## src/rtl/keypad_scanner_if.sv

```systemverilog
// Keypad-side signal bundle: row strobes out, column returns in, key events out.
interface keypad_scanner_if;
  logic [3:0] col;
  logic [3:0] row;
  logic       key_valid;
  logic [3:0] key_code;
  logic       key_down;

  // Scanner side drives rows and key events, reads columns.
  modport master (
    input  col,
    output row,
    output key_valid,
    output key_code,
    output key_down
  );

  // Keypad/consumer side drives columns, observes everything else.
  modport slave (
    output col,
    input  row,
    input  key_valid,
    input  key_code,
    input  key_down
  );
endinterface

```

## src/rtl/keypad_scanner.sv

```systemverilog
// 4x4 matrix keypad scanner: strobes rows active-low, debounces full-matrix
// frames and emits a one-cycle event for each clean single-key press.
module keypad_scanner #(
  parameter int unsigned SCAN_DIV        = 100000,
  parameter int unsigned DEBOUNCE_FRAMES = 4
) (
  input logic             clk,
  input logic             rst,
  keypad_scanner_if.master kp
);

  localparam int unsigned DivW   = (SCAN_DIV > 1) ? $clog2(SCAN_DIV) : 1;
  localparam logic [DivW-1:0] DivMax = DivW'(SCAN_DIV - 1);
  localparam logic [3:0]  CntMax = 4'(DEBOUNCE_FRAMES);

  typedef enum logic [1:0] {StIdle, StHeld, StBlocked} state_e;

  logic [3:0]      col_meta_q, col_s_q;
  logic [DivW-1:0] div_q, div_d;
  logic [1:0]      row_idx_q, row_idx_d;
  logic [15:0]     frame_q, frame_d;
  logic [15:0]     prev_q, prev_d;
  logic [3:0]      cnt_q, cnt_d;
  logic [15:0]     stable_q, stable_d;
  logic            key_down_q;
  state_e          state_q, state_d;
  logic            key_valid_q, key_valid_d;
  logic [3:0]      key_code_q, key_code_d;

  logic            scan_tick;
  logic [15:0]     frame_full;
  logic            single_key;
  logic [3:0]      key_idx;
  logic [15:0]     held_map;

  assign scan_tick = (div_q == DivMax);

  assign kp.row       = ~(4'b0001 << row_idx_q);
  assign kp.key_valid = key_valid_q;
  assign kp.key_code  = key_code_q;
  assign kp.key_down  = key_down_q;

  // Two-flop synchroniser for the asynchronous column returns.
  always_ff @(posedge clk) begin
    if (rst) begin
      col_meta_q <= 4'hF;
      col_s_q    <= 4'hF;
    end else begin
      col_meta_q <= kp.col;
      col_s_q    <= col_meta_q;
    end
  end

  // Row divider, frame capture and frame-to-frame debounce.
  always_comb begin
    div_d      = div_q + DivW'(1);
    row_idx_d  = row_idx_q;
    frame_d    = frame_q;
    prev_d     = prev_q;
    cnt_d      = cnt_q;
    stable_d   = stable_q;
    // Frame as it will look once the current row's sample lands this edge.
    frame_full = frame_q;
    frame_full[row_idx_q*4 +: 4] = ~col_s_q;
    if (scan_tick) begin
      div_d     = '0;
      frame_d   = frame_full;
      row_idx_d = row_idx_q + 2'd1;
      if (row_idx_q == 2'd3) begin
        if (frame_full == prev_q) begin
          cnt_d = (cnt_q < CntMax) ? cnt_q + 4'd1 : cnt_q;
        end else begin
          cnt_d = 4'd0;
        end
        prev_d = frame_full;
        if (cnt_d == CntMax) begin
          stable_d = frame_full;
        end
      end
    end
  end

  // Scan and debounce state registers.
  always_ff @(posedge clk) begin
    if (rst) begin
      div_q      <= '0;
      row_idx_q  <= 2'd0;
      frame_q    <= '0;
      prev_q     <= '0;
      cnt_q      <= 4'd0;
      stable_q   <= '0;
      key_down_q <= 1'b0;
    end else begin
      div_q      <= div_d;
      row_idx_q  <= row_idx_d;
      frame_q    <= frame_d;
      prev_q     <= prev_d;
      cnt_q      <= cnt_d;
      stable_q   <= stable_d;
      key_down_q <= (stable_q != 16'd0);
    end
  end

  // Decode whether the stable map holds exactly one key, and which one.
  always_comb begin
    single_key = 1'b0;
    key_idx    = 4'd0;
    for (int i = 0; i < 16; i++) begin
      if (stable_q == (16'd1 << i)) begin
        single_key = 1'b1;
        key_idx    = 4'(i);
      end
    end
  end

  assign held_map = 16'd1 << key_code_q;

  // Press FSM: report a lone key once; any rollover blocks until full release.
  always_comb begin
    state_d     = state_q;
    key_valid_d = 1'b0;
    key_code_d  = key_code_q;
    unique case (state_q)
      StIdle: begin
        if (single_key) begin
          key_code_d  = key_idx;
          key_valid_d = 1'b1;
          state_d     = StHeld;
        end else if (stable_q != 16'd0) begin
          state_d = StBlocked;
        end
      end
      StHeld: begin
        if (stable_q == 16'd0) begin
          state_d = StIdle;
        end else if (stable_q != held_map) begin
          state_d = StBlocked;
        end
      end
      StBlocked: begin
        if (stable_q == 16'd0) begin
          state_d = StIdle;
        end
      end
      default: state_d = StIdle;
    endcase
  end

  // FSM and event output registers.
  always_ff @(posedge clk) begin
    if (rst) begin
      state_q     <= StIdle;
      key_valid_q <= 1'b0;
      key_code_q  <= 4'd0;
    end else begin
      state_q     <= state_d;
      key_valid_q <= key_valid_d;
      key_code_q  <= key_code_d;
    end
  end

endmodule
```

## src/flat_wrapper.sv

```systemverilog
// flat-port wrapper written by rule: the top's interface ports become plain ports
module keypad_scanner_flat 
#(
  parameter int unsigned SCAN_DIV        = 100000,
  parameter int unsigned DEBOUNCE_FRAMES = 4
)
  (clk, rst, kp_col, kp_row, kp_key_valid, kp_key_code, kp_key_down);
  keypad_scanner_if kp_i ();
  input logic clk;
  input logic rst;
  input wire logic [$bits(kp_i.col)-1:0] kp_col;
  output wire logic [$bits(kp_i.row)-1:0] kp_row;
  output wire logic [$bits(kp_i.key_valid)-1:0] kp_key_valid;
  output wire logic [$bits(kp_i.key_code)-1:0] kp_key_code;
  output wire logic [$bits(kp_i.key_down)-1:0] kp_key_down;
  assign kp_i.col = kp_col;
  assign kp_row = kp_i.row;
  assign kp_key_valid = kp_i.key_valid;
  assign kp_key_code = kp_i.key_code;
  assign kp_key_down = kp_i.key_down;
  keypad_scanner #(.SCAN_DIV(SCAN_DIV), .DEBOUNCE_FRAMES(DEBOUNCE_FRAMES)) u_core (.clk(clk), .rst(rst), .kp(kp_i));
endmodule
```

## config.mk

```make
export PLATFORM = asap7
export DESIGN_NAME = keypad_scanner_flat
export DESIGN_NICKNAME = d
export VERILOG_FILES = /design/src/rtl/keypad_scanner_if.sv /design/src/rtl/keypad_scanner.sv /design/src/flat_wrapper.sv
export SDC_FILE = /design/constraint.sdc
export NUM_CORES = 1
export LEC_CHECK = 0
export BUFFER_PORTS_ARGS = -buffer_cell BUFx4_ASAP7_75t_R
export CELL_PAD_IN_SITES_DETAIL_PLACEMENT = 1
export CELL_PAD_IN_SITES_GLOBAL_PLACEMENT = 1
export CORE_UTILIZATION = 54
export CORNER = BC
export CTS_CLUSTER_SIZE = 12
export DETAILED_ROUTE_END_ITERATION = 12
export GPL_TIMING_DRIVEN = 0
export PLACE_DENSITY_LB_ADDON = 0.1
export SYNTH_ARGS = -nofsm -noshare
export SYNTH_HDL_FRONTEND = slang
export SYNTH_SLANG_ARGS = --single-unit
export TNS_END_PERCENT = 50
```

## constraint.sdc

```tcl
# times in ps, capacitances in fF
create_clock -name clk -period 505 [get_ports clk]
set_input_delay 25.25 -clock clk [delete_from_list [all_inputs] [get_ports clk]]
set_output_delay 25.25 -clock clk [all_outputs]
set_load 0.5 [all_outputs]
```

## asap7_excerpts/config.mk

```make
# Some lines of asap7/config.mk
# The design's config.mk overrides what is set with ?=.
export DONT_USE_CELLS          = *x1p*_ASAP7* *xp*_ASAP7*
export DONT_USE_CELLS          += SDF* ICG*
export IO_PLACER_H             ?= M4
export IO_PLACER_V             ?= M5
export PLACE_DENSITY ?= 0.60
export MIN_ROUTING_LAYER       ?= M2
export MIN_CLK_ROUTING_LAYER   ?= M4
export MAX_ROUTING_LAYER       ?= M7
```

## asap7_excerpts/tech.lef

```lef
# Some lines of asap7/lef/asap7_tech_1x_201209.lef
LAYER M1
  TYPE ROUTING ;
  DIRECTION VERTICAL ;
  PITCH 0.036 ;
  WIDTH 0.018 ;
END M1
LAYER M2
  TYPE ROUTING ;
  DIRECTION HORIZONTAL ;
  WIDTH 0.018 ;
  PITCH 0.045 0.036 ;
END M2
LAYER M3
  TYPE ROUTING ;
  DIRECTION VERTICAL ;
  PITCH 0.036 ;
  WIDTH 0.018 ;
END M3
LAYER M4
  TYPE ROUTING ;
  DIRECTION HORIZONTAL ;
  PITCH 0.048 ;
  WIDTH 0.024 ;
END M4
LAYER M5
  TYPE ROUTING ;
  DIRECTION VERTICAL ;
  PITCH 0.048 ;
  WIDTH 0.024 ;
END M5
LAYER M6
  TYPE ROUTING ;
  DIRECTION HORIZONTAL ;
  PITCH 0.064 ;
  WIDTH 0.032 ;
END M6
LAYER M7
  TYPE ROUTING ;
  DIRECTION VERTICAL ;
  PITCH 0.064 ;
  WIDTH 0.032 ;
  TYPE ROUTING ;
  DIRECTION VERTICAL ;
END M7
# Some lines of asap7/lef/asap7sc7p5t_28_R_1x_220121a.lef
SITE asap7sc7p5t
  CLASS CORE ;
  SIZE 0.054 BY 0.270 ;
END asap7sc7p5t
```

## asap7_excerpts/setRC.tcl

```tcl
# Some lines of asap7/setRC.tcl
# kohm/um and fF/um, for estimates until the routed wires are extracted.
set_layer_rc -layer M2 -resistance 4.62311E-02 -capacitance 1.84542E-01
set_layer_rc -layer M3 -resistance 3.63251E-02 -capacitance 1.53955E-01
set_layer_rc -layer M4 -resistance 2.03083E-02 -capacitance 1.89434E-01
set_layer_rc -layer M5 -resistance 1.93005E-02 -capacitance 1.71593E-01
set_layer_rc -layer M6 -resistance 1.18619E-02 -capacitance 1.76146E-01
set_layer_rc -layer M7 -resistance 1.25311E-02 -capacitance 1.47030E-01
set_wire_rc -signal -resistance 3.23151E-02 -capacitance 1.73323E-01
set_wire_rc -clock -resistance 5.13971E-02 -capacitance 1.44549E-01
```

## asap7_excerpts/cells.lib

```liberty
/* Excerpt of the cell library that the flow read, with its values unchanged. Cells: for some kinds
   of gate, the type with the most total area after synthesis of the first run. Some cells of the
   worst setup path after layout of the first run are included. Delay tables are given for some arcs
   of that path, cut to the rows and columns near its slews and loads. Units and nominal conditions,
   the same in each file, are given once. Other cells, attributes and tables are omitted. */
/* asap7/lib/NLDM/asap7sc7p5t_INVBUF_RVT_FF_nldm_220122.lib.gz */
library (asap7sc7p5t_INVBUF_RVT_FF_nldm_211120) {
  delay_model : table_lookup;
  capacitive_load_unit (1,ff);
  leakage_power_unit : "1pW";
  time_unit : "1ps";
  voltage_unit : "1V";
  input_threshold_pct_fall : 50;
  input_threshold_pct_rise : 50;
  nom_temperature : 0;
  nom_voltage : 0.77;
  output_threshold_pct_fall : 50;
  output_threshold_pct_rise : 50;
  slew_lower_threshold_pct_fall : 10;
  slew_lower_threshold_pct_rise : 10;
  slew_upper_threshold_pct_fall : 90;
  slew_upper_threshold_pct_rise : 90;
  operating_conditions (PVT_0P77V_0C) {
    process : 1;
    temperature : 0;
    voltage : 0.77;
  }
  lu_table_template (delay_template_7x7_x1) {
    variable_1 : input_net_transition;
    variable_2 : total_output_net_capacitance;
  }
  cell (BUFx3_ASAP7_75t_R) {
    area : 0.08748;
    pin (Y) {
      direction : output;
      function : "A";
      max_capacitance : 92.16;
      timing () {
        related_pin : "A";
        timing_sense : positive_unate;
        timing_type : combinational;
        cell_fall (delay_template_7x7_x1) {
          index_1 ("5, 10, 20");
          index_2 ("2.88, 5.76, 11.52");
          values ( \
            "13.7857, 16.5021, 21.2998", \
            "15.4008, 18.1104, 22.91", \
            "18.4813, 21.196, 26.0084" \
          );
        }
      }
    }
    pin (A) {
      direction : input;
      capacitance : 0.693513;
      rise_capacitance : 0.693366;
      fall_capacitance : 0.693513;
    }
  }
  cell (INVx4_ASAP7_75t_R) {
    area : 0.08748;
    pin (Y) {
      direction : output;
      function : "!A";
      max_capacitance : 184.32;
      timing () {
        related_pin : "A";
        timing_sense : negative_unate;
        timing_type : combinational;
        cell_fall (delay_template_7x7_x1) {
          index_1 ("20, 40, 80");
          index_2 ("2.88, 5.76, 11.52");
          values ( \
            "7.1301, 9.94438, 14.2799", \
            "8.92144, 12.7233, 18.5092", \
            "11.0377, 16.0549, 23.7121" \
          );
        }
      }
    }
    pin (A) {
      direction : input;
      capacitance : 2.5933;
      rise_capacitance : 2.5933;
      fall_capacitance : 2.58961;
    }
  }
}
/* asap7/lib/NLDM/asap7sc7p5t_OA_RVT_FF_nldm_211120.lib.gz */
library (asap7sc7p5t_OA_RVT_FF_nldm_211120) {
  cell (OA211x2_ASAP7_75t_R) {
    area : 0.11664;
    leakage_power () {
      value : 109.87;
    }
    pin (Y) {
      direction : output;
      function : "(A1 * B * C) + (A2 * B * C)";
      max_capacitance : 92.16;
    }
    pin (A1) {
      direction : input;
      capacitance : 0.541166;
      rise_capacitance : 0.536639;
      fall_capacitance : 0.541166;
    }
    pin (A2) {
      direction : input;
      capacitance : 0.570419;
      rise_capacitance : 0.570067;
      fall_capacitance : 0.570419;
    }
    pin (B) {
      direction : input;
      capacitance : 0.437017;
      rise_capacitance : 0.437017;
      fall_capacitance : 0.430291;
    }
    pin (C) {
      direction : input;
      capacitance : 0.447261;
      rise_capacitance : 0.447261;
      fall_capacitance : 0.439142;
    }
  }
}
/* asap7/lib/NLDM/asap7sc7p5t_SIMPLE_RVT_FF_nldm_211120.lib.gz */
library (asap7sc7p5t_SIMPLE_RVT_FF_nldm_250407) {
  lu_table_template (delay_template_7x7) {
    variable_1 : input_net_transition;
    variable_2 : total_output_net_capacitance;
  }
  cell (NAND2x1_ASAP7_75t_R) {
    area : 0.08748;
    cell_leakage_power : 73.0228;
    leakage_power () {
      value : 73.0228;
    }
    pin (Y) {
      direction : output;
      function : "(!A) + (!B)";
      max_capacitance : 46.08;
    }
    pin (A) {
      direction : input;
      capacitance : 1.07898;
      rise_capacitance : 1.07898;
      fall_capacitance : 1.04531;
    }
    pin (B) {
      direction : input;
      capacitance : 1.08055;
      rise_capacitance : 1.07894;
      fall_capacitance : 1.08055;
    }
  }
  cell (NOR2x2_ASAP7_75t_R) {
    area : 0.1458;
    pin (Y) {
      direction : output;
      function : "(!A * !B)";
      max_capacitance : 92.16;
      timing () {
        related_pin : "B";
        timing_sense : negative_unate;
        timing_type : combinational;
        cell_rise (delay_template_7x7) {
          index_1 ("10, 20");
          index_2 ("2.88, 5.76, 11.52");
          values ( \
            "9.57951, 13.4041, 20.9057", \
            "12.0381, 16.54, 24.08" \
          );
        }
      }
    }
    pin (A) {
      direction : input;
      capacitance : 2.10831;
      rise_capacitance : 2.03878;
      fall_capacitance : 2.10831;
    }
    pin (B) {
      direction : input;
      capacitance : 2.22658;
      rise_capacitance : 2.22658;
      fall_capacitance : 2.22236;
    }
  }
  cell (OR5x1_ASAP7_75t_R) {
    area : 0.11664;
    pin (Y) {
      direction : output;
      function : "(A) + (B) + (C) + (D) + (E)";
      max_capacitance : 46.08;
      timing () {
        related_pin : "D";
        timing_sense : positive_unate;
        timing_type : combinational;
        cell_fall (delay_template_7x7) {
          index_1 ("5, 10, 20");
          index_2 ("1.44, 2.88, 5.76");
          values ( \
            "34.1902, 39.3472, 47.8413", \
            "35.1254, 40.2692, 48.7728", \
            "36.7786, 41.9195, 50.4247" \
          );
        }
      }
    }
    pin (A) {
      direction : input;
      capacitance : 0.56734;
      rise_capacitance : 0.56734;
      fall_capacitance : 0.565436;
    }
    pin (B) {
      direction : input;
      capacitance : 0.522478;
      rise_capacitance : 0.511084;
      fall_capacitance : 0.522478;
    }
    pin (C) {
      direction : input;
      capacitance : 0.520474;
      rise_capacitance : 0.508527;
      fall_capacitance : 0.520474;
    }
    pin (D) {
      direction : input;
      capacitance : 0.52088;
      rise_capacitance : 0.508005;
      fall_capacitance : 0.52088;
    }
    pin (E) {
      direction : input;
      capacitance : 0.561649;
      rise_capacitance : 0.547954;
      fall_capacitance : 0.561649;
    }
  }
}
/* asap7/lib/NLDM/asap7sc7p5t_SEQ_RVT_FF_nldm_220123.lib */
library (asap7sc7p5t_SEQ_RVT_FF_nldm_220123) {
  cell (DFFHQNx1_ASAP7_75t_R) {
    area : 0.2916;
    leakage_power () {
      value : 150.698;
    }
    pin (QN) {
      direction : output;
      function : "IQN";
      max_capacitance : 46.08;
    }
    pin (CLK) {
      direction : input;
      capacitance : 0.52201;
      rise_capacitance : 0.517449;
      fall_capacitance : 0.52201;
    }
    pin (D) {
      direction : input;
      capacitance : 0.62135;
      rise_capacitance : 0.62135;
      fall_capacitance : 0.619256;
    }
    ff (IQN,IQNN) {
      clocked_on : "CLK";
      next_state : "!D";
    }
  }
}
```

# The excerpt's cells in the synthesized netlist of the first run
[synth_cells_by_type] cell_type="DFFHQNx1" count=87 total_area_um2=25.369
[synth_cells_by_type] cell_type="OA211x2" count=43 total_area_um2=5.016
[synth_cells_by_type] cell_type="NAND2x1" count=52 total_area_um2=4.549
[synth_cells_by_type] cell_type="OR5x1" count=21 total_area_um2=2.449
[synth_cells_by_type] cell_type="BUFx3" count=5 total_area_um2=0.437
[synth_cells_by_type] cell_type="NOR2x2" count=1 total_area_um2=0.146
[synth_cells_by_type] cell_type="INVx4" count=1 total_area_um2=0.087
[synth_cells_by_type] cell_type="other types (29)" count=410 total_area_um2=37.689
[synth_cells_by_type] cell_type="total" count=620 total_area_um2=75.743

# Worst setup path after layout of the first run, arc by arc
# Extracted parasitics: loads include the wires, and delays are computed at the effective capacitance, not at the whole load.
[layout_launch] kind="register to register" launch_clk_at_ps=48.1
[layout_path_arcs] cell_type="DFFHQNx1" pins="CLK -> QN" edge_in_out="rise -> fall" input_wire_delay_ps=0.0 input_slew_ps=19.7 fanout=1 load_fF=1.36 arc_delay_ps=39.5 out_arrival_ps=87.6
[layout_path_arcs] cell_type="BUFx6f" pins="A -> Y" edge_in_out="fall -> fall" input_wire_delay_ps=0.1 input_slew_ps=16.8 fanout=9 load_fF=11.40 arc_delay_ps=18.6 out_arrival_ps=106.3
[layout_path_arcs] cell_type="NOR2x2" pins="B -> Y" edge_in_out="fall -> rise" input_wire_delay_ps=2.6 input_slew_ps=16.3 fanout=9 load_fF=10.26 arc_delay_ps=20.8 out_arrival_ps=129.7
[layout_path_arcs] cell_type="INVx4" pins="A -> Y" edge_in_out="rise -> fall" input_wire_delay_ps=1.2 input_slew_ps=35.8 fanout=9 load_fF=7.82 arc_delay_ps=13.7 out_arrival_ps=144.6
[layout_path_arcs] cell_type="AND3x1" pins="C -> Y" edge_in_out="fall -> fall" input_wire_delay_ps=1.0 input_slew_ps=19.2 fanout=1 load_fF=0.95 arc_delay_ps=16.4 out_arrival_ps=161.9
[layout_path_arcs] cell_type="OR4x1" pins="B -> Y" edge_in_out="fall -> fall" input_wire_delay_ps=0.1 input_slew_ps=7.6 fanout=1 load_fF=1.00 arc_delay_ps=25.3 out_arrival_ps=187.3
[layout_path_arcs] cell_type="OR4x1" pins="D -> Y" edge_in_out="fall -> fall" input_wire_delay_ps=0.2 input_slew_ps=11.4 fanout=1 load_fF=1.29 arc_delay_ps=28.7 out_arrival_ps=216.2
[layout_path_arcs] cell_type="OR4x1" pins="D -> Y" edge_in_out="fall -> fall" input_wire_delay_ps=0.2 input_slew_ps=13.0 fanout=2 load_fF=2.29 arc_delay_ps=32.3 out_arrival_ps=248.7
[layout_path_arcs] cell_type="BUFx3" pins="A -> Y" edge_in_out="fall -> fall" input_wire_delay_ps=0.2 input_slew_ps=18.4 fanout=10 load_fF=8.99 arc_delay_ps=22.8 out_arrival_ps=271.7
[layout_path_arcs] cell_type="BUFx4f" pins="A -> Y" edge_in_out="fall -> fall" input_wire_delay_ps=0.2 input_slew_ps=19.5 fanout=10 load_fF=7.68 arc_delay_ps=20.5 out_arrival_ps=292.4
[layout_path_arcs] cell_type="OR5x1" pins="D -> Y" edge_in_out="fall -> fall" input_wire_delay_ps=0.5 input_slew_ps=13.9 fanout=1 load_fF=1.52 arc_delay_ps=36.0 out_arrival_ps=328.9
[layout_path_arcs] cell_type="OAI21x1" pins="B -> Y" edge_in_out="fall -> rise" input_wire_delay_ps=0.1 input_slew_ps=15.9 fanout=1 load_fF=0.79 arc_delay_ps=6.9 out_arrival_ps=336.0
[layout_capture] arrival_ps=336.1 required_time_ps=542.7 slack_ps=206.6

==> flow_metrics.env, run 1 <==
export IMPL_crit_path_max_incr_delay_ps=40
export IMPL_mappedNetlistNets=626
export IMPL_nets=655
export IMPL_timing_hold_ws_ps=5.44
export IMPL_ctsHoldBuffers=4
export IMPL_final_area_sq_um=81.6
export IMPL_ys_seq_area_frac=0.335
export IMPL_die_h_um=13.8
export IMPL_p_comb_frac=0.051
export IMPL_crit_path_max_fanout=10
export IMPL_path_buf_inv=4
export IMPL_ant_nets=0
export IMPL_rows=43
export IMPL_clk_path_buf_depth=2
export IMPL_fin_worst_skew_ps=3.60
export IMPL_swShare=0.238
export IMPL_slowest_stage="DFFHQNx1"
export IMPL_path_cells="BUFx6f > NOR2x2 > INVx4 > AND3x1 > OR4x1 > OR4x1 > OR4x1 > BUFx3 > BUFx4f > OR5x1 > OAI21x1"
export IMPL_final_cell_mix="DFFHQNx1, INVx1, NAND2x1, AND3x1, BUFx2"
export IMPL_numCtsBuffers=9
export IMPL_grt_use_total=0.109
export IMPL_slew_headroom=0.812
export IMPL_hold_depth=3
export IMPL_cp_data_required_time_ps=543
export IMPL_numPortBuffers=14
export IMPL_fmax_mhz=3350
export IMPL_power_switching_uw=106
export IMPL_p_per_area_nw_per_um2=5430
export IMPL_drc=0
export IMPL_status="finished, final reports clean"
export IMPL_p_clk_frac=0.359
export IMPL_antenna_cells=0
export IMPL_vias=5794
export IMPL_tightest_slew_ps=60.3
export IMPL_finalSetupViolCount=0
export IMPL_seq_power_share=0.591
export IMPL_post_cts_setup_buffer_count=0
export IMPL_drv_cap=0
export IMPL_cts_htree_levels=3
export IMPL_synth_avg_cell_area_sq_um=0.122
export IMPL_root_buffer="BUFx4"
export IMPL_ctsResizeCount=0
export IMPL_cellLeakagePower_uw=0.0599
export IMPL_area_delta_synth_final_pct=7.68
export IMPL_path_clk_slew_ps=20
export IMPL_cp_common_cell="OR4x1"
export IMPL_wl_m4_um=173
export IMPL_fp_coreArea_sq_um=137
export IMPL_start_kind="register"
export IMPL_fp_dieW_um=13.8
export IMPL_totalWireLength_um=1700
export IMPL_gp_congestion=0.581
export IMPL_drt_iter0_drc=170
export IMPL_mostFrequentLayoutCell="DFFHQNx1"
export IMPL_clkLatencyLatePin_ps=49
export IMPL_wl_m2_um=687
export IMPL_drive_above_1_share=0.335
export IMPL_die_area_sq_um=192
export IMPL_crit_family="simple AND/OR/NAND/NOR gates"
export IMPL_drt_first_pass_iters=4
export IMPL_fin_setup_tns_ps=0
export IMPL_hold_viol=0
export IMPL_grt_max_degree=14
export IMPL_grt_pass1_vias=5392
export IMPL_synth_cell_area_sq_um=75.7
export IMPL_rsz0062_at_grt="no"
export IMPL_wl_per_cell_um=2.30
export IMPL_m3WireLength_um=820
export IMPL_crit_path_end_kind="register"
export IMPL_r2r_setup_slack_ps=207
export IMPL_cts_sinks=87
export IMPL_period_minus_slack_ps=298
export IMPL_ys_seq_elements=87
export IMPL_internal_power_uw=338
export IMPL_start_util=0.554
export IMPL_dp_hpwl_um=1300
export IMPL_slew_viol_final=0
export IMPL_detail_route_vias_per_cell=7.84
export IMPL_ys_warn_count=1
export IMPL_cp_depth=11
export IMPL_grt_pass1_wl_um=2710
export IMPL_grt_ovfl_total=0
export IMPL_tritoncts="built"
export IMPL_critPathKind="reg -> reg"
export IMPL_total_power_uw=443
export IMPL_cp_arrival_ps=336
export IMPL_r2r_cells=11
export IMPL_dpl_instance_area_sq_um=79.7
export IMPL_ios=16
export IMPL_worstHoldPathType="in -> reg"
export IMPL_nFillCells=1023
export IMPL_synth_cell_type_count=36
export IMPL_fin_crit_sh=0.591
export IMPL_synthCells=620
export IMPL_peakVddDrop_mv=1.85
## per-stage QoR
step / std cells / setup slack (ps) / util
floorplan: 620 / 227 / -
global placement: 720 / 210 / 0.583
detailed placement: 720 / 209 / 0.583
CTS: 739 / 207 / 0.597
global route: 739 / 197 / 0.597
finish: 739 / 207 / 0.597
## tightest hold or removal path: cells and delay by family
| family | cells | cell delay, ps |
|---|---|---|
| buffers and inverters | 2 | 27 |
| AND/OR/NAND/NOR | 1 | 15 |
## Yosys cell counts (all sizes together)
master  number  area, sq um
OR2         29         2.54
AO31         2        0.467
INV         67         2.99
BUF         50         4.17
AO221        1        0.146
NAND2       53         4.69
AOI21        9         1.05
OA31         3        0.656
AND5         5        0.583
DFFHQN      87         25.4
NAND3        2        0.321
OAI22        1        0.146
NOR3         2        0.321
AND2        23         2.01
OR5         21         2.45
OR4         19         1.94
XNOR2        4        0.642
XOR2        14         2.25
AO32         9         1.05
NOR2        14         1.28
AND3        50         4.37
AO22         2        0.262
AND4        26         2.65
OAI21       25         2.92
AOI211       1        0.175
OA21        14         1.43
OA211       43         5.02
OR3         15         1.31
AO21        29         2.54
## path summary, 6_finish.rpt
kind                                     endpoint                             start
setup / recovery  u_core.stable_q[9]$_SDFFE_PP0P_  u_core.row_idx_q[1]$_SDFFE_PP0P_
hold / removal    u_core.col_meta_q[1]$_SDFF_PP1_                         kp_col[1]
setup reg to reg  u_core.stable_q[9]$_SDFFE_PP0P_  u_core.row_idx_q[1]$_SDFFE_PP0P_
hold reg to reg      u_core.col_s_q[0]$_SDFF_PP1_   u_core.col_meta_q[0]$_SDFF_PP1_
## power by group through the flow
stage,combinational [uW],sequential [uW],clock [uW]
6_report,22.5,262,159
5_1_grt,23.5,262,166
4_1_cts,22.5,262,160
3_5_place_dp,21.7,272,0
3_3_place_gp,21.5,272,0
2_1_floorplan,17.5,272,0
## sequential cells by signal (all words and copies together), names as in the netlist
name and count:
u_core.col_s_q 4, u_core.col_meta_q 4, u_core.kp.key_valid 1, u_core.state_q 2, u_core.div_q 17, u_core.row_idx_q 2
u_core.cnt_q 4, u_core.frame_q 16, u_core.stable_q 16, u_core.prev_q 16, u_core.kp.key_code 4, u_core.kp.key_down 1
## final cells by class
| cell class | instances | area, sq um | share of cell area |
|---|---|---|---|
| Multi-Input combinational cell | 416 | 43.2 | 0.530 |
| Sequential cell | 87 | 25.4 | 0.311 |
| Buffer | 50 | 4.17 | 0.0511 |
| Inverter | 67 | 2.99 | 0.0366 |
| Tap cell | 86 | 2.51 | 0.0307 |
| Timing Repair Buffer | 18 | 1.72 | 0.0211 |
| Clock buffer | 13 | 1.41 | 0.0173 |
| Clock inverter | 2 | 0.175 | 0.00215 |
## cell families after synthesis
logic type	count (synthesis)	share of synthesized area
and+or+nand+nor	259	0.323
xor gates and xnor gates	18	0.0381
AOI/OAI and AO/OA	139	0.209
DFF	87	0.335
buffers and inverters	117	0.0945
## routing by layer
layer	vias up	global-route usage	share of wire
M1	2251	-	-
M2	3181	0.269	0.40
M3	342	0.215	0.48
M4	20	0.0239	0.10
M5	0	0.0226	0.012
M6	0	0	0
M7	-	0	0
Note: power is estimated with default switching activity, not from simulation.
==> run 2: changes to the inputs <==
--- a/config.mk
+++ b/config.mk
@@ -8,7 +8,7 @@
 export BUFFER_PORTS_ARGS = -buffer_cell BUFx4_ASAP7_75t_R
 export CELL_PAD_IN_SITES_DETAIL_PLACEMENT = 1
 export CELL_PAD_IN_SITES_GLOBAL_PLACEMENT = 1
-export CORE_UTILIZATION = 54
+export CORE_UTILIZATION = 50
 export CORNER = BC
 export CTS_CLUSTER_SIZE = 12
 export DETAILED_ROUTE_END_ITERATION = 12
==> constraint.sdc (replaced) <==
# times in ps, capacitances in fF
create_clock -name clk -period 290 [get_ports clk]
set_input_delay 14.5 -clock clk [delete_from_list [all_inputs] [get_ports clk]]
set_output_delay 14.5 -clock clk [all_outputs]
set_load 0.5 [all_outputs]
==> flow_metrics.env, run 2 (synthesis results as in run 1) <==
export IMPL_status="finished, final reports clean"
export IMPL_wl_m2_um=691
export IMPL_dp_hpwl_um=1320
export IMPL_m3WireLength_um=990
export IMPL_timing_hold_ws_ps=4.68
export IMPL_worstHoldPathType="in -> reg"
export IMPL_worstHoldStart="rst"
export IMPL_grt_max_degree=16
export IMPL_fin_setup_tns_ps=0
export IMPL_crit_family="simple AND/OR/NAND/NOR gates"
export IMPL_fmax_mhz=3470
export IMPL_tightest_slew_ps=64.9
export IMPL_total_power_uw=882
export IMPL_path_clk_slew_ps=22
export IMPL_nets=678
export IMPL_start_util=0.509
export IMPL_p_per_area_nw_per_um2=10400
export IMPL_wl_per_cell_um=2.40
export IMPL_numCtsBuffers=9
export IMPL_die_area_sq_um=205
export IMPL_detail_route_vias_per_cell=7.76
export IMPL_rows=45
export IMPL_drive_above_1_share=0.371
export IMPL_period_minus_slack_ps=288
export IMPL_crit_path_end_kind="register"
export IMPL_cellLeakagePower_uw=0.0637
export IMPL_rsz0062_at_grt="yes"
export IMPL_antenna_cells=0
export IMPL_hold_viol=0
export IMPL_drc=0
export IMPL_slew_viol_final=0
export IMPL_final_cell_mix="DFFHQNx1, INVx1, AND3x1, NAND2x1, BUFx2"
export IMPL_fp_dieW_um=14.3
export IMPL_r2r_start="u_core.row_idx_q[0]$_SDFFE_PP0P_"
export IMPL_numPortBuffers=14
export IMPL_path_buf_inv=4
export IMPL_tritoncts="built"
export IMPL_cts_sinks=87
export IMPL_grt_pass1_wl_um=2840
export IMPL_area_delta_synth_final_pct=12.3
export IMPL_wl_m4_um=130
export IMPL_clk_path_buf_depth=2
export IMPL_regMostFlops="u_core.div_q"
export IMPL_cp_common_cell="BUFx6f"
export IMPL_grt_use_total=0.107
export IMPL_largest_register_ffs=17
export IMPL_critPathKind="reg -> reg"
export IMPL_finalSetupViolCount=0
export IMPL_fp_coreArea_sq_um=149
export IMPL_grt_ovfl_total=0
export IMPL_root_buffer="BUFx4"
export IMPL_cp_arrival_ps=326
export IMPL_slowest_stage="DFFHQNx1"
export IMPL_cts_htree_levels=3
export IMPL_grt_pass1_vias=5531
export IMPL_peakVddDrop_mv=4.27
export IMPL_vias=5952
export IMPL_fin_crit_sh=0.993
export IMPL_fin_worst_skew_ps=3.46
export IMPL_mostFrequentLayoutCell="DFFHQNx1"
export IMPL_startpoint="u_core.row_idx_q[0]$_SDFFE_PP0P_"
export IMPL_path_cells="BUFx6f > NAND2x2 > BUFx6f > AND3x1 > OR4x1 > AO221x1 > OR4x1 > BUFx6f > BUFx3 > OR5x1 > NAND3x1"
export IMPL_cp_data_required_time_ps=328
export IMPL_ios=16
export IMPL_crit_path_max_incr_delay_ps=42
export IMPL_gp_congestion=0.545
export IMPL_clkLatencyLatePin_ps=49
export IMPL_crit_path_max_fanout=9
export IMPL_drv_cap=0
export IMPL_slew_headroom=0.797
export IMPL_drt_first_pass_iters=4
export IMPL_drt_iter0_drc=147
export IMPL_totalWireLength_um=1840
export IMPL_die_h_um=14.3
export IMPL_ant_nets=0
export IMPL_start_kind="register"
==> run 2: path summary, 6_finish.rpt <==
| kind | slack, ps | cells after the start | end |
|---|---|---|---|
| setup / recovery | 2 | 11 | u_core.cnt_q[0]$_SDFFE_PP0P_ |
| hold / removal | 5 | 3 | u_core.kp.key_down$_SDFF_PP0_ |
| setup reg to reg | 2 | 11 | u_core.cnt_q[0]$_SDFFE_PP0P_ |
| hold reg to reg | 29 | 1 | u_core.col_s_q[3]$_SDFF_PP1_ |
==> run 2: worst min-delay path: stages <==
cell and delay [ps]:
BUFx2 15, BUFx2 23, AOI21x1 11
==> run 2: report_power, final <==
group | switching (uW) | internal [uW]
sequential | 3.70 | 452
combinational | 24.5 | 21.9
clock | 174 | 206
total | 203 | 679
==> run 2: cell type report <==
class | instances | area, sq um
clock buffer | 13 | 2.14
buffer | 50 | 4.37
timing repair buffer | 40 | 3.57
tap | 90 | 2.62
inverter | 67 | 3.00
multi-input combinational | 416 | 43.6
timing repair inverter | 1 | 0.0583
fill | 1116 | 63.9
sequential | 87 | 25.4
clock inverter | 3 | 0.306
==> run 2: per-stage QoR <==
step | instances | instance area [sq um] | util | worst slack [ps]
2_1_floorplan | 620 | 75.7 | - | 12.1
3_3_place_gp | 724 | 79.8 | 0.536 | -9.15
3_5_place_dp | 724 | 79.8 | 0.536 | -7.64
4_1_cts | 752 | 83.4 | 0.560 | 0.242
5_1_grt | 767 | 85.0 | 0.571 | -2.79
6_report | 767 | 85.0 | 0.571 | 1.98
==> run 2: routing by layer <==
metal | track usage | share of wire | vias up
M2 | 0.236 | 0.38 | 3320
M1 | - | - | 2297
M5 | 0.0173 | 0.014 | 0
M4 | 0.0243 | 0.071 | 29
M7 | 0 | 0 | -
M3 | 0.237 | 0.54 | 306
M6 | 0 | 0 | 0
==> run 2: what timing repair did <==
item                                    in CTS  in global routing
endpoints found under the setup margin      10                 12
pin swaps                                    3                  5
setup buffers                                4                 13
hold buffers                                 8                  0
resized for setup                            7                  9
gates cloned                                 0                  2
hold endpoints to repair                     4                  0
